### src/rtl/hdmi_aux_pkg.sv
`default_nettype none
// ============================================================================
// Module  : hdmi_aux_pkg
// Brief   : Shared state encoding, slot boundaries and BCH step for the HDMI aux scheduler.
// Revision: 1.0
// ============================================================================
package hdmi_aux_pkg;

    // G(x)=1+x^6+x^7+x^8, bit-reversed because the LFSR shifts LSB-first
    localparam logic [7:0] BCH_POLY     = 8'h83;
    localparam logic [4:0] HDR_ECC_SLOT = 5'd24;
    localparam logic [4:0] SUB_ECC_SLOT = 5'd28;
    localparam logic [4:0] LAST_SLOT    = 5'd31;

    typedef enum logic [1:0] {
        ST_IDLE  = 2'd0,
        ST_ARB   = 2'd1,
        ST_SEND  = 2'd2,
        ST_DRAIN = 2'd3
    } aux_state_t;

    function automatic logic [7:0] bch_step(input logic [7:0] state, input logic din);
        logic fb;
        fb = state[0] ^ din;
        return (state >> 1) ^ (fb ? BCH_POLY : 8'h00);
    endfunction

endpackage
`default_nettype wire

### src/rtl/hdmi_aux_scheduler_bch_ecc.sv
`default_nettype none
// ============================================================================
// Module  : aux_bch_ecc
// Brief   : Registered BCH pass-through; data slots feed the LFSR, ECC slots shift parity out.
// Revision: 1.0
// ============================================================================
module aux_bch_ecc
    import hdmi_aux_pkg::*;
#(
    parameter int BITS_PER_CLK = 1
) (
    input  logic                    clk,
    input  logic                    rst,
    input  logic                    run,
    input  logic                    first,
    input  logic                    ecc_phase,
    input  logic [BITS_PER_CLK-1:0] din,
    output logic [BITS_PER_CLK-1:0] dout
);

    logic [7:0]              r_lfsr;
    logic [7:0]              w_base;
    logic [7:0]              w_next;
    logic [BITS_PER_CLK-1:0] w_out;

    always_comb begin
        w_base = first ? 8'h00 : r_lfsr;
        w_next = w_base;
        w_out  = din;
        if (ecc_phase) begin
            w_out  = w_base[BITS_PER_CLK-1:0];
            w_next = w_base >> BITS_PER_CLK;
        end else begin
            for (int i = 0; i < BITS_PER_CLK; i++) begin
                w_next = bch_step(w_next, din[i]);
            end
        end
    end

    always_ff @(posedge clk or posedge rst) begin
        if (rst) begin
            r_lfsr <= 8'h00;
            dout   <= '0;
        end else if (run) begin
            r_lfsr <= w_next;
            dout   <= w_out;
        end else begin
            dout   <= '0;
        end
    end

endmodule
`default_nettype wire

### src/rtl/hdmi_aux_scheduler.sv
`default_nettype none
// ============================================================================
// Module  : hdmi_aux_scheduler
// Brief   : Data-island packet arbiter/sequencer with BCH insertion; optional
//           round-robin arbitration via HDMI_AUX_ROUND_ROBIN_EN.
// Revision: 1.0
// ============================================================================
module hdmi_aux_scheduler
    import hdmi_aux_pkg::*;
#(
    parameter int NUM_SRC         = 4,
    parameter int PKTS_PER_ISLAND = 2
) (
    input  logic                   clk,
    input  logic                   rst,
    input  logic                   island_req,
    input  logic [NUM_SRC-1:0]     src_ready,
    input  logic [NUM_SRC-1:0]     src_header,
    input  logic [2*NUM_SRC-1:0]   src_sub0,
    input  logic [2*NUM_SRC-1:0]   src_sub1,
    input  logic [2*NUM_SRC-1:0]   src_sub2,
    input  logic [2*NUM_SRC-1:0]   src_sub3,
    output logic [4:0]             aux_slot,
    output logic                   ae,
    output logic [NUM_SRC-1:0]     enable,
    output logic                   busy,
    output logic                   out_valid,
    output logic                   out_header,
    output logic [1:0]             out_sub0,
    output logic [1:0]             out_sub1,
    output logic [1:0]             out_sub2,
    output logic [1:0]             out_sub3
);

    localparam logic [4:0] LAST_PKT = 5'(PKTS_PER_ISLAND - 1);

    aux_state_t           r_state;
    logic [4:0]           r_pkt_cnt;
    logic                 r_drain_cnt;
    logic [NUM_SRC-1:0]   w_grant;

`ifdef HDMI_AUX_ROUND_ROBIN_EN
    localparam int IDX_W = (NUM_SRC > 1) ? $clog2(NUM_SRC) : 1;

    logic [IDX_W-1:0]     r_last;
    logic [IDX_W-1:0]     w_grant_idx;

    // Walk offsets from farthest to nearest so the nearest ready source after r_last wins
    always_comb begin
        int j;
        w_grant     = '0;
        w_grant_idx = '0;
        for (int k = NUM_SRC; k >= 1; k--) begin
            j = (int'(r_last) + k) % NUM_SRC;
            if (src_ready[j]) begin
                w_grant     = '0;
                w_grant[j]  = 1'b1;
                w_grant_idx = IDX_W'(j);
            end
        end
    end
`else
    always_comb begin
        w_grant = '0;
        for (int i = NUM_SRC - 1; i >= 0; i--) begin
            if (src_ready[i]) begin
                w_grant    = '0;
                w_grant[i] = 1'b1;
            end
        end
    end
`endif

    always_ff @(posedge clk or posedge rst) begin
        if (rst) begin
            r_state     <= ST_IDLE;
            r_pkt_cnt   <= '0;
            r_drain_cnt <= 1'b0;
            aux_slot    <= '0;
            ae          <= 1'b0;
            enable      <= '0;
            busy        <= 1'b0;
`ifdef HDMI_AUX_ROUND_ROBIN_EN
            r_last      <= IDX_W'(NUM_SRC - 1);
`endif
        end else begin
            case (r_state)
                ST_IDLE: begin
                    if (island_req) begin
                        r_state   <= ST_ARB;
                        busy      <= 1'b1;
                        r_pkt_cnt <= '0;
                    end
                end
                ST_ARB: begin
                    r_state  <= ST_SEND;
                    enable   <= w_grant;
                    ae       <= 1'b1;
                    aux_slot <= '0;
`ifdef HDMI_AUX_ROUND_ROBIN_EN
                    if (|src_ready) begin
                        r_last <= w_grant_idx;
                    end
`endif
                end
                ST_SEND: begin
                    if (aux_slot == LAST_SLOT) begin
                        ae       <= 1'b0;
                        enable   <= '0;
                        aux_slot <= '0;
                        if (r_pkt_cnt == LAST_PKT) begin
                            r_state     <= ST_DRAIN;
                            r_drain_cnt <= 1'b0;
                        end else begin
                            r_state   <= ST_ARB;
                            r_pkt_cnt <= r_pkt_cnt + 5'd1;
                        end
                    end else begin
                        aux_slot <= aux_slot + 5'd1;
                    end
                end
                ST_DRAIN: begin
                    // Two cycles let the last slot's data clear the output pipeline
                    r_drain_cnt <= 1'b1;
                    if (r_drain_cnt) begin
                        r_state <= ST_IDLE;
                        busy    <= 1'b0;
                    end
                end
                default: r_state <= ST_IDLE;
            endcase
        end
    end

    // Source data for slot t arrives at t+1, so the grant and slot are delayed to match
    logic                 r_ae_d1;
    logic [4:0]           r_slot_d1;
    logic [NUM_SRC-1:0]   r_en_d1;

    always_ff @(posedge clk or posedge rst) begin
        if (rst) begin
            r_ae_d1   <= 1'b0;
            r_slot_d1 <= '0;
            r_en_d1   <= '0;
            out_valid <= 1'b0;
        end else begin
            r_ae_d1   <= ae;
            r_slot_d1 <= aux_slot;
            r_en_d1   <= enable;
            out_valid <= r_ae_d1;
        end
    end

    logic                 w_hdr_bit;
    logic [2*NUM_SRC-1:0] w_sub_in  [4];
    logic [1:0]           w_sub_bits[4];
    logic [1:0]           w_sub_out [4];
    logic                 w_first;
    logic                 w_hdr_ecc;
    logic                 w_sub_ecc;

    assign w_sub_in[0] = src_sub0;
    assign w_sub_in[1] = src_sub1;
    assign w_sub_in[2] = src_sub2;
    assign w_sub_in[3] = src_sub3;

    // A null packet has no enable bit set, which forces all selected data to zero
    always_comb begin
        w_hdr_bit = |(src_header & r_en_d1);
        for (int k = 0; k < 4; k++) begin
            w_sub_bits[k] = '0;
            for (int i = 0; i < NUM_SRC; i++) begin
                if (r_en_d1[i]) begin
                    w_sub_bits[k] = w_sub_bits[k] | w_sub_in[k][2*i +: 2];
                end
            end
        end
    end

    assign w_first   = (r_slot_d1 == 5'd0);
    assign w_hdr_ecc = (r_slot_d1 >= HDR_ECC_SLOT);
    assign w_sub_ecc = (r_slot_d1 >= SUB_ECC_SLOT);

    aux_bch_ecc #(.BITS_PER_CLK(1)) u_hdr_ecc (
        .clk       (clk),
        .rst       (rst),
        .run       (r_ae_d1),
        .first     (w_first),
        .ecc_phase (w_hdr_ecc),
        .din       (w_hdr_bit),
        .dout      (out_header)
    );

    for (genvar k = 0; k < 4; k++) begin : g_sub_ecc
        aux_bch_ecc #(.BITS_PER_CLK(2)) u_sub_ecc (
            .clk       (clk),
            .rst       (rst),
            .run       (r_ae_d1),
            .first     (w_first),
            .ecc_phase (w_sub_ecc),
            .din       (w_sub_bits[k]),
            .dout      (w_sub_out[k])
        );
    end

    assign out_sub0 = w_sub_out[0];
    assign out_sub1 = w_sub_out[1];
    assign out_sub2 = w_sub_out[2];
    assign out_sub3 = w_sub_out[3];

endmodule
`default_nettype wire

### config.mk
export PLATFORM = asap7
export DESIGN_NAME = hdmi_aux_scheduler
export DESIGN_NICKNAME = d
export VERILOG_FILES = /design/src/rtl/hdmi_aux_pkg.sv /design/src/rtl/hdmi_aux_scheduler_bch_ecc.sv /design/src/rtl/hdmi_aux_scheduler.sv
export SDC_FILE = /design/constraint.sdc
export NUM_CORES = 1
export LEC_CHECK = 0
export BUFFER_PORTS_ARGS = -buffer_cell BUFx2_ASAP7_75t_R
export CORE_MARGIN = 0.75
export CORE_UTILIZATION = 58
export CORNER = BC
export CTS_CLUSTER_DIAMETER = 15
export CTS_CLUSTER_SIZE = 24
export DETAILED_ROUTE_END_ITERATION = 7
export HOLD_SLACK_MARGIN = 5.0
export PLACE_DENSITY = 0.81
export SLEW_MARGIN = 20
export SYNTH_ARGS = -nofsm -noshare
export SYNTH_HDL_FRONTEND = slang
export SYNTH_HIERARCHICAL = 1
export SYNTH_MINIMUM_KEEP_SIZE = 0
export SYNTH_SLANG_ARGS = --single-unit
### constraint.sdc
# times in ps, capacitances in fF
create_clock -name clk -period 310 [get_ports clk]
set_clock_uncertainty 20 [all_clocks]
set_input_delay 46.5 -clock clk [delete_from_list [all_inputs] [get_ports clk]]
set_output_delay 46.5 -clock clk [all_outputs]
set_load 5 [all_outputs]
# Word-level counts from Yosys, hierarchy flattened
# Index checks and enable logic that the tools add are counted.
# totals
reg_bits	79
in_bits	43
out_inout_bits	21
# classes
n_addsub	2
magnitude_cmp	2
eq_ne	10
muxes	70
bitwise	31
n_reduce_logical	12
# ops
operator	count
$mux W8	19
$xor A7 B8 Y8	9
$mux W2	28
$or A2 B2 Y2	12
$mux W4	5
$mux W5	4
$pmux W5 S2	2
$add A5 B1 Y5 const B	2
$ge A5 B5 Y1 const B	2
$ne A2 B2 Y1 const B	5
$reduce_and A3 Y1	3
$xor A1 B1 Y1	9
$pmux W2 S4	1
$pmux W4 S2	1
$reduce_bool A2 Y1	4
$mux W1	7
$pmux W1 S2	3
$eq A5 B1 Y1 const B	1
$eq A5 B5 Y1 const B	1
$logic_not A5 Y1	1
$and A4 B4 Y4	1
$eq A2 B2 Y1 const B	2
$reduce_and A4 Y1	1
$reduce_or A4 Y1	1
3 further kinds	3

# Longest topological paths before layout
# Gate-level depths: netlist of run 1.
# depth
ltp_word	14
mapped_depth	7
depth_no_buf	7

# Cells and area by module
# Netlist of run 1, hierarchy kept.
# modules_own_cells
module	n_inst	cells_each	area_per_inst_um2	seq_area_each_um2
aux_bch_ecc at g_sub_ecc[0].u_sub_ecc ...	4	55	8.223	3.791
hdmi_aux_scheduler	1	149	22.774	11.372
aux_bch_ecc at u_hdr_ecc	1	43	6.853	3.412

# Worst setup path before layout of run 1
# No wires, ideal clock.
# synth_path
kind	register -> register
startpoint	reg r_slot_d1[3]
endpoint	reg u_hdr_ecc.r_lfsr[0]
setup_time_ps	14.7
arrival_time_ps	213.3
setup_slack_ps	62.0
stages_incl_launch_ff	7
n_path_buf	1
period_less_slack_ps	248.0
path_cell_list	DFFASRHQNx1 > AND5x1 > BUFx6f > OR3x1 > AO21x2 > XNOR2x1 > OA21x2
# synth_via
elab_chain_len	6
# synth_rtl
item	line	rtl
from (decl)	hdmi_aux_scheduler.sv:137	logic [4:0] r_slot_d1;
from (signal assigned)	hdmi_aux_scheduler.sv:148	r_slot_d1 <= aux_slot;
$logic_not A5 Y1 *	hdmi_aux_scheduler.sv:180	assign w_first = (r_slot_d1 == 5'd0);
via w_first	hdmi_aux_scheduler.sv:158	logic w_first;
$mux W8 *	hdmi_aux_scheduler_bch_ecc.sv:27	w_base = first ? 8'h00 : r_lfsr;
$xor A1 B1 Y1	hdmi_aux_pkg.sv:24	fb = state[0] ^ din;
$mux W8	hdmi_aux_pkg.sv:25	return (state >> 1) ^ (fb ? BCH_POLY : 8'h00);
$xor A7 B8 Y8	hdmi_aux_pkg.sv:25	
$mux W8 *	hdmi_aux_scheduler_bch_ecc.sv:30	if (ecc_phase) begin
to (signal assigned)	hdmi_aux_scheduler_bch_ecc.sv:45	r_lfsr <= w_next;
to (decl)	hdmi_aux_scheduler_bch_ecc.sv:21	logic [7:0] r_lfsr;
# Mark *: on every way through the listed nets, which the timed path passes. The rest lies on a longest branch.
# A chain may end at the register's enable or synchronous reset.

# Worst setup path after layout of run 1
# layout_path
startpoint	reg r_slot_d1[3]
endpoint	reg g_sub_ecc[0].u_sub_ecc.r_lfsr[0]
# layout_via
elab_chain_len	9
# layout_rtl
item	line
$logic_not A5 Y1 *	hdmi_aux_scheduler.sv:180
via w_first	hdmi_aux_scheduler.sv:158
$mux W8 *	hdmi_aux_scheduler_bch_ecc.sv:27
$xor A1 B1 Y1	hdmi_aux_pkg.sv:24
$mux W8	hdmi_aux_pkg.sv:25
$xor A7 B8 Y8	hdmi_aux_pkg.sv:25
$xor A1 B1 Y1	hdmi_aux_pkg.sv:24
$mux W8	hdmi_aux_pkg.sv:25
$xor A7 B8 Y8	hdmi_aux_pkg.sv:25
$mux W8 *	hdmi_aux_scheduler_bch_ecc.sv:30
to (signal assigned)	hdmi_aux_scheduler_bch_ecc.sv:45
to (decl)	hdmi_aux_scheduler_bch_ecc.sv:21
# Marks and branches as above.

==> run metrics, run 1 <==
flops & latches, synth=79; Final ANT Viol Nets=0; DR vias/cell=7.10; first-pass GRT wire length=1.93 mm; die footprint=141 sq um; Min-Delay Path Class=in2async; Core Box Area=106 sq um; final instance area=73.8 sq um; # setup viols final=0; crit path setup slack, layout=52.5 ps; DPL Wire Length=915 microns; worst-margin pin slew=184 ps; Crit Path Category=reg2reg; Die Y=11.9 microns; drt initial violations=141; WL per Instance=1.89 microns; maximum vdd drop=10.8 mV; Max-slew headroom=42.4%; Synth Area per Inst=0.152 sq um; Starting Density=58.8%; MaxCap Viol Count=0; Sink Count=79; Max Slew Vio Count=0; drt pass-1 iters=4; worst skew pair latency=48 ps; share of cells above drive strength 1=26.2%; Overflow after GRT=0; post-synthesis cell area=62.5 sq um; DRC=0; clock-pin transition on the worst setup and hold timing paths=28 ps; register area=29.9 sq um; via total after detailed routing=4522; Synth area leaders=DFFASRHQNx1 48%, OAI21x1 7.5%, OR3x1 5.7%; Die W=11.9 microns; Max Fclk=3880 MHz; Worst Path Required=323 ps; Post-synth top cells=79 x DFFASRHQNx1, 54 x INVx1, 41 x OR3x1, 40 x OAI21x1, 22 x NAND2x1; Sum Neg Setup Slack=0 ps; Synth warnings=37; RSZ-0062 raised after global routing=no; CTS max path bufs=2; Placer Congestion=0.652; placed inst area=72.2 sq um; RR Startpoint=r_slot_d1[3]; Worst Path Arrival=271 ps; H-tree depth=3; dpl ws=70.6 ps; Lkg Pwr=34.5 nW; count leader, synth=DFFASRHQNx1; TritonCTS clock tree=built; Critical Path Fanout Max=44; Synth top area share=47.9%; power consumption=2.26 mW; # IOs=64; Yosys top cell by area=DFFASRHQNx1; clk root buf=BUFx2; Worst setup EP type=register; Async S/R FF share, synth=100%; post-synth cell types=36; status=completed; vias in the first global route=4133; prevailing post-synth register cell=DFFASRHQNx1; GRT Overall Usage=10.8%; Total Nets Final=602; final core occ=69.4%; Post-Synthesis Cells=412; fin crit share=83.1%; Hold Fails Final Rpt=0; largest net degree at the start of global routing=45; diode count=0; minimum clock period=258 ps; PwrDens=30600 nW/um^2; TritonCTS buffer count=9; sequential area share after synthesis=47.9%; IO Port Bufs=63; Layout area overhead=18.1%; row count=38; fill count=536; startpoint types=register; WL final=1.21 mm; multi-input combinational cell area=28.9 sq um; CP startpoint=r_slot_d1[3]
logic make-up (layout without fill, tap and decap cells):
logic type      count (synthesis)  in the layout  share of synthesized area [%]
flops                          79             79                           47.9
other cells                     6             79                          0.420
buf+inv                        69            145                           5.81
xor+xnor                       19             19                           5.11
compound gates                127            127                           23.9
simple gates                  112            112                           16.8
placed cells by master (no fill, tap or decap), types with 3 or more instances in the layout:
cell type     n
AND2x2       13
AND3x1        6
AO21x1       21
AO221x1       9
AO221x2       4
AO22x1       10
AOI21x1      12
BUFx2        80
BUFx3         6
DFFASRHQNx1  79
INVx1        53
NAND2x1      22
NOR2x1       14
OA211x2      10
OA21x2        8
OAI21x1      40
OAI22x1       9
OR3x1        41
OR3x4         4
OR4x1         3
TIEHIx1      79
XNOR2x1      10
XNOR2x2       9
through the flow:
stage	cells	hold slack, ps
3_3_place_gp	617	17.5
4_1_cts	637	7.58
3_5_place_dp	617	17.4
2_1_floorplan	485	16.0
5_1_grt	637	5.31
6_report	637	8.73
where the power goes:
group	switching (mW)	internal, mW
sequential	0.155	0.597
combinational	0.666	0.647
clock	0.123	0.0734
total	0.943	1.32
final cells by class:
| type | count | area share [%] |
|---|---|---|
| multi-input combinational | 258 | 39.1 |
| clock inverter | 1 | 0.0987 |
| clock buffer | 12 | 1.46 |
| sequential | 79 | 40.6 |
| tie | 79 | 4.68 |
| inverter | 55 | 3.30 |
| timing repair buffer | 77 | 7.82 |
| tap | 76 | 3.00 |
registers in the layout, summed over array words and instances (netlist names):
register	flops
g_sub_ecc.u_sub_ecc/dout	8
g_sub_ecc.u_sub_ecc/r_lfsr	32
enable	4
aux_slot	5
r_pkt_cnt	5
ae	1
r_slot_d1	5
out_valid	1
r_state	2
r_ae_d1	1
u_hdr_ecc/dout	1
r_en_d1	4
busy	1
r_drain_cnt	1
u_hdr_ecc/r_lfsr	8
metal layers:
layer | wire length [microns] | global-route usage, % | part of all wire, % | up-vias
M7 | 0 | 0 | 0 | -
M6 | 0 | 0 | 0 | 0
M5 | 53 | 4.35 | 4.4 | 0
M4 | 149 | 3.18 | 12 | 57
M3 | 619 | 22.1 | 51 | 355
M2 | 384 | 23.9 | 32 | 2492
M1 | - | - | - | 1618
worst paths after layout:
check / slack (ps) / endpoint / cells after the start
worst min register to register: 18 / r_en_d1[1] / 1
worst max register to register: 52 / g_sub_ecc[0].u_sub_ecc/r_lfsr[0] / 6
worst min-delay path: 9 / u_hdr_ecc/r_lfsr[5] / 3
max in group asynchronous: 193 / r_drain_cnt / 3
worst max-delay path: 52 / g_sub_ecc[0].u_sub_ecc/r_lfsr[0] / 6
min in group clk: 9 / enable[1] / 4
worst max-delay path: stages (launching register included):
cell,delay (ps)
DFFASRHQNx1,54
AND5x2,41
BUFx6f,26
OR3x1,30
AO21x1,16
XNOR2x2,21
OA21x2,15
what timing repair did:
| item | 4_1_cts | 5_1_grt |
|---|---|---|
| setup buffers | 0 | 0 |
| hold endpoints to repair | 55 | 0 |
| resized for setup | 0 | 0 |
| hold buffers | 7 | 0 |
Note: power is estimated with default switching activity, not from simulation.
==> run 2, diff against run 1 <==
CORE_UTILIZATION = 53   (was 58)
PLACE_DENSITY = 0.79   (was 0.81)
clock period = 220 ps   (was 310 ps; I/O delays follow)
==> run metrics, run 2 (synthesized netlist as in run 1, its figures left out) <==
IO Port Bufs=63; die footprint=153 sq um; DR vias/cell=6.71; CP max stage delay=44 ps; fill count=608; H-tree depth=3; DPL Wire Length=943 microns; maximum vdd drop=18.5 mV; Max Fclk=4530 MHz; clock-pin transition on the worst setup and hold timing paths=18 ps; failing checks=setup timing; first-pass GRT wire length=2.03 mm; # IOs=64; crit path setup slack, layout=-0.542 ps; share of cells above drive strength 1=34.0%; CP max-delay cell=DFFASRHQNx1; Worst Path Arrival=244 ps; Routed M3 length=660 microns; via total after detailed routing=4660; Total Nets Final=653; row count=40; M2 Wirelength=400 microns; Placer Congestion=0.583; Worst Path Required=243 ps; fin crit share=100%; Max-slew headroom=78.7%; status=finished with violations; drt initial violations=125; Overflow after GRT=0; Crit Path Category=reg2reg; GRT Overall Usage=10.4%; crit path buf inv count=1; Final ANT Viol Nets=0; most frequent cells in the layout=83 x BUFx2, 79 x DFFASRHQNx1, 79 x TIEHIx1; CP delay by family, top=compound AO/OA/AOI/OAI gates; critical-path cell list=INVx2 > AO22x1 > AO221x2 > XNOR2x1 > OR3x1 > AO21x1 > OA211x2; PwrDens=45200 nW/um^2; largest reg by FF count=g_sub_ecc.u_sub_ecc/r_lfsr; number of flip-flops in the largest register=32; multi-input combinational cell area=28.9 sq um; Critical Path Fanout Max=9; worst-margin pin slew=68.1 ps; largest net degree at the start of global routing=31; Lkg Pwr=40.0 nW; MaxCap Viol Count=0; diode count=0; Worst setup EP type=register; Die Y=12.4 microns; worst skew pair latency=48 ps; CTS max path bufs=2; WL M4=131 microns; # setup viols final=3; Die W=12.4 microns; WL per Instance=1.77 microns; minimum clock period=221 ps; Sum Neg Setup Slack=-0.870 ps; startpoint types=register; RSZ-0062 raised after global routing=yes; Core Box Area=117 sq um; TritonCTS buffer count=9; Max Slew Vio Count=0; Hold Fails Final Rpt=0; Sink Count=79; WL final=1.23 mm; Min-Delay Path Class=in2reg; worst hold slack=7.95 ps; Layout area overhead=27.2%; most common cell after layout, fill and taps aside=BUFx2; Starting Density=53.3%; DRC=0; largest registers=g_sub_ecc.u_sub_ecc/r_lfsr: 32 flops, g_sub_ecc.u_sub_ecc/dout: 8 flops, u_hdr_ecc/r_lfsr: 8 flops; register area=29.9 sq um; TritonCTS clock tree=built; vias in the first global route=4477; drt pass-1 iters=4; clk root buf=BUFx4
## run 2: changes by cell type in the layout (fill, tap and decap cells not counted), sizes merged
cell  before  now
INV       56   58
BUF       89  141
## run 2: final cells by class
type | instances | area share (%)
multi-input combinational | 258 | 36.4
sequential | 79 | 37.7
clock inverter | 3 | 0.330
tie | 79 | 4.35
clock buffer | 13 | 2.05
tap | 80 | 2.93
timing repair buffer | 128 | 13.2
inverter | 55 | 3.12
## run 2: worst register-to-register path, delay by kind of cell, from the launching register on
family	cells	stage delay, ps
and+or+nand+nor	1	25
AOI/OAI and AO/OA	4	94
buffers and inverters	1	14
DFF	1	44
xor gates and xnor gates	1	20
## run 2: through the flow
step	total power, mW	util (%)	cell area [sq um]	setup slack, ps	cells
after floorplan	2.71	-	65.9	-2.11	485
after global placement	3.15	64.9	76.1	0.197	659
after detailed placement	3.19	64.9	76.1	-3.19	659
after CTS	3.58	67.7	79.3	0.196	693
after global routing	3.71	67.8	79.5	-6.07	695
final	3.59	67.8	79.5	-0.542	695
## run 2: repair_timing
item                       CTS  global route
setup buffers                0             1
hold endpoints to repair    87             1
setup endpoints to repair   11            12
gates resized for setup      3             1
hold buffers                18             1
pin swaps                    4             6
## run 2: metal layers
layer	share of wire [%]	vias up	track usage [%]
M3	54	323	22.3
M5	3.2	0	3.54
M6	0	0	0
M4	11	50	2.32
M7	0	-	0
M1	-	1723	-
M2	32	2564	22.6
## run 2: worst paths after layout
| path | start | end | slack, ps | cells past startpoint |
|---|---|---|---|---|
| max | r_en_d1[1] | g_sub_ecc[0].u_sub_ecc/r_lfsr[1] | -0.5 | 7 |
| min | src_sub1[1] | g_sub_ecc[1].u_sub_ecc/dout[1] | 8 | 4 |
| max reg2reg | r_en_d1[1] | g_sub_ecc[0].u_sub_ecc/r_lfsr[1] | -0.5 | 7 |
| min reg2reg | g_sub_ecc[1].u_sub_ecc/r_lfsr[6] | g_sub_ecc[1].u_sub_ecc/r_lfsr[6] | 18 | 1 |
| max in group asynchronous | rst | g_sub_ecc[3].u_sub_ecc/r_lfsr[6] | 138 | 5 |
| min in group asynchronous | rst | r_en_d1[0] | 13 | 5 |
## run 2: power by group
group	total, mW	internal [mW]	switching (mW)
clock	0.387	0.194	0.194
sequential	1.04	0.842	0.200
combinational	2.16	1.15	1.01
==> run 3, diff against run 2 <==
SYNTH_HIERARCHICAL = unset   (was 1)
SYNTH_MINIMUM_KEEP_SIZE = unset   (was 0)
==> run metrics, run 3 <==
Critical Path Fanout Max=7; maximum vdd drop=19.0 mV; Min-Delay Path Class=in2reg; Max Slew Vio Count=0; flops & latches, synth=79; Synth top area share=49.2%; TritonCTS buffer count=9; MaxCap Viol Count=0; # IOs=64; Layout area overhead=29.1%; drt pass-1 iters=4; Total Nets Final=651; worst-margin pin slew=87.3 ps; die footprint=149 sq um; Worst setup EP type=register; Sink Count=79; Die Y=12.2 microns; Async S/R FF share, synth=100%; CTS max path bufs=2; clk root buf=BUFx4; cell internal pwr=1.97 mW; row count=39; post-synthesis cell area=60.9 sq um; Worst Path Required=234 ps; RSZ-0062 raised after global routing=yes; crit path setup slack, layout=-9.84 ps; sw frac=40.1%; Synth Area per Inst=0.154 sq um; Core Box Area=113 sq um; minimum clock period=230 ps; Post-Synthesis Cells=396; Post-synth top cells=79 x DFFASRHQNx1, 47 x OAI21x1, 44 x OR3x1, 41 x INVx1, 25 x NOR2x1; H-tree depth=3; Overflow after GRT=0; startpoint types=register; Starting Density=54.1%; GRT Overall Usage=10.3%; Die W=12.2 microns; most common cell after layout, fill and taps aside=BUFx2; count leader, synth=DFFASRHQNx1; WL final=1.21 mm; Max Fclk=4350 MHz; largest net degree at the start of global routing=46; Gate power share=59.1%; largest registers=g_sub_ecc.u_sub_ecc.r_lfsr: 32 flops, g_sub_ecc.u_sub_ecc.dout: 8 flops, u_hdr_ecc.r_lfsr: 8 flops; share of cells above drive strength 1=35.9%; worst skew pair latency=48 ps; Crit Path Category=reg2reg; Yosys top cell by area=DFFASRHQNx1; most frequent cells in the layout=99 x BUFx2, 79 x DFFASRHQNx1, 79 x TIEHIx1; Lkg Pwr=38.7 nW; Placer Congestion=0.590; TritonCTS clock tree=built; Clk pwr share=10.2%; largest reg by FF count=g_sub_ecc.u_sub_ecc.r_lfsr; number of flip-flops in the largest register=32; first-pass GRT wire length=1.99 mm; Sum Neg Setup Slack=-85.8 ps; final instance area=78.6 sq um; prevailing post-synth register cell=DFFASRHQNx1; DPL Wire Length=874 microns; Synth area leaders=DFFASRHQNx1 49%, OAI21x1 9.0%, OR3x1 6.3%; drt initial violations=89; fin crit share=104%; final core occ=69.8%; diode count=0; via total after detailed routing=4704; Synth warnings=1; sequential area share after synthesis=49.2%; vias in the first global route=4405; share of power burned in registers=30.7%; clock-pin transition on the worst setup and hold timing paths=18 ps; IO Port Bufs=63; post-synth cell types=31; placed inst area=73.5 sq um; status=finished with violations; Final ANT Viol Nets=0; DR vias/cell=6.81; Hold Fails Final Rpt=0; WL per Instance=1.75 microns; failing checks=setup timing; Net Switching=1.31 mW; # setup viols final=14; Max-slew headroom=72.7%; worst hold slack=7.58 ps; PwrDens=41700 nW/um^2; Worst Path Arrival=244 ps; DRC=0
[run 3: final timing paths]
kind,start,end,slack (ps),depth (start not counted)
worst max register to register,r_slot_d1[2],g_sub_ecc[1].u_sub_ecc.r_lfsr[1],-10,8
worst min-delay path,island_req,busy,8,5
worst max-delay path,r_slot_d1[2],g_sub_ecc[1].u_sub_ecc.r_lfsr[1],-10,8
min in group asynchronous,rst,u_hdr_ecc.r_lfsr[4],17,5
worst min register to register,enable[0],r_en_d1[0],15,1
max in group asynchronous,rst,g_sub_ecc[2].u_sub_ecc.r_lfsr[0],100,6
[run 3: cell type report]
| cell class | instances | area (sq um) |
|---|---|---|
| fillers | 544 | 34.0 |
| clock buffers | 12 | 1.24 |
| clock inverters | 4 | 0.350 |
| repair buffers | 142 | 11.4 |
| tie cells | 79 | 3.46 |
| inverters | 41 | 1.81 |
| flip-flops and latches | 79 | 29.9 |
| multi-input cells | 256 | 28.1 |
| well taps | 78 | 2.27 |
[run 3: layer usage]
| layer | global-route usage, % | vias up | wire length [microns] |
|---|---|---|---|
| M6 | 0 | 0 | 0 |
| M5 | 4.21 | 0 | 44 |
| M4 | 2.30 | 56 | 123 |
| M2 | 22.7 | 2571 | 408 |
| M1 | - | 1743 | - |
| M7 | 0 | - | 0 |
| M3 | 21.5 | 334 | 632 |
[run 3: metrics by stage]
stage	total power, mW	instances	setup slack (ps)
5_1_grt	3.39	691	-16.9
4_1_cts	3.27	687	-9.23
2_1_floorplan	2.47	474	-6.16
6_report	3.28	691	-9.84
3_3_place_gp	2.79	635	-4.17
3_5_place_dp	2.81	635	-6.85
[run 3: worst max-delay path: stages, from the launching register on]
cell and delay [ps]:
DFFASRHQNx1 46, AND5x2 38, BUFx6f 19, NOR2x2 8, OR3x1 23, BUFx3 15, AOI211x1 15, OAI21x1 14
AOI22x1 13
[run 3: cell families after synthesis]
kind of cell | Yosys count | synth area share [%]
simple gates | 118 | 18.5
flops | 79 | 49.2
buf+inv | 60 | 5.34
xor+xnor | 6 | 1.58
other cells | 1 | 0.0719
compound gates | 132 | 25.3
[run 3: what timing repair did]
action | CTS | global route
pin swaps | 5 | 3
hold buffers | 32 | 2
endpoints found under the hold margin | 36 | 3
endpoints found under the setup margin | 13 | 14
setup buffers | 4 | 2
gates cloned | 0 | 0
gates resized for setup | 12 | 0
[run 3: power by group through the flow]
stage	sequential [mW]	clock (mW)	combinational, mW
after floorplan	1.02	0	1.45
after global placement	1.01	0	1.77
final	1.01	0.334	1.94
after CTS	1.01	0.338	1.92
after detailed placement	1.02	0	1.80
after global routing	1.02	0.355	2.02
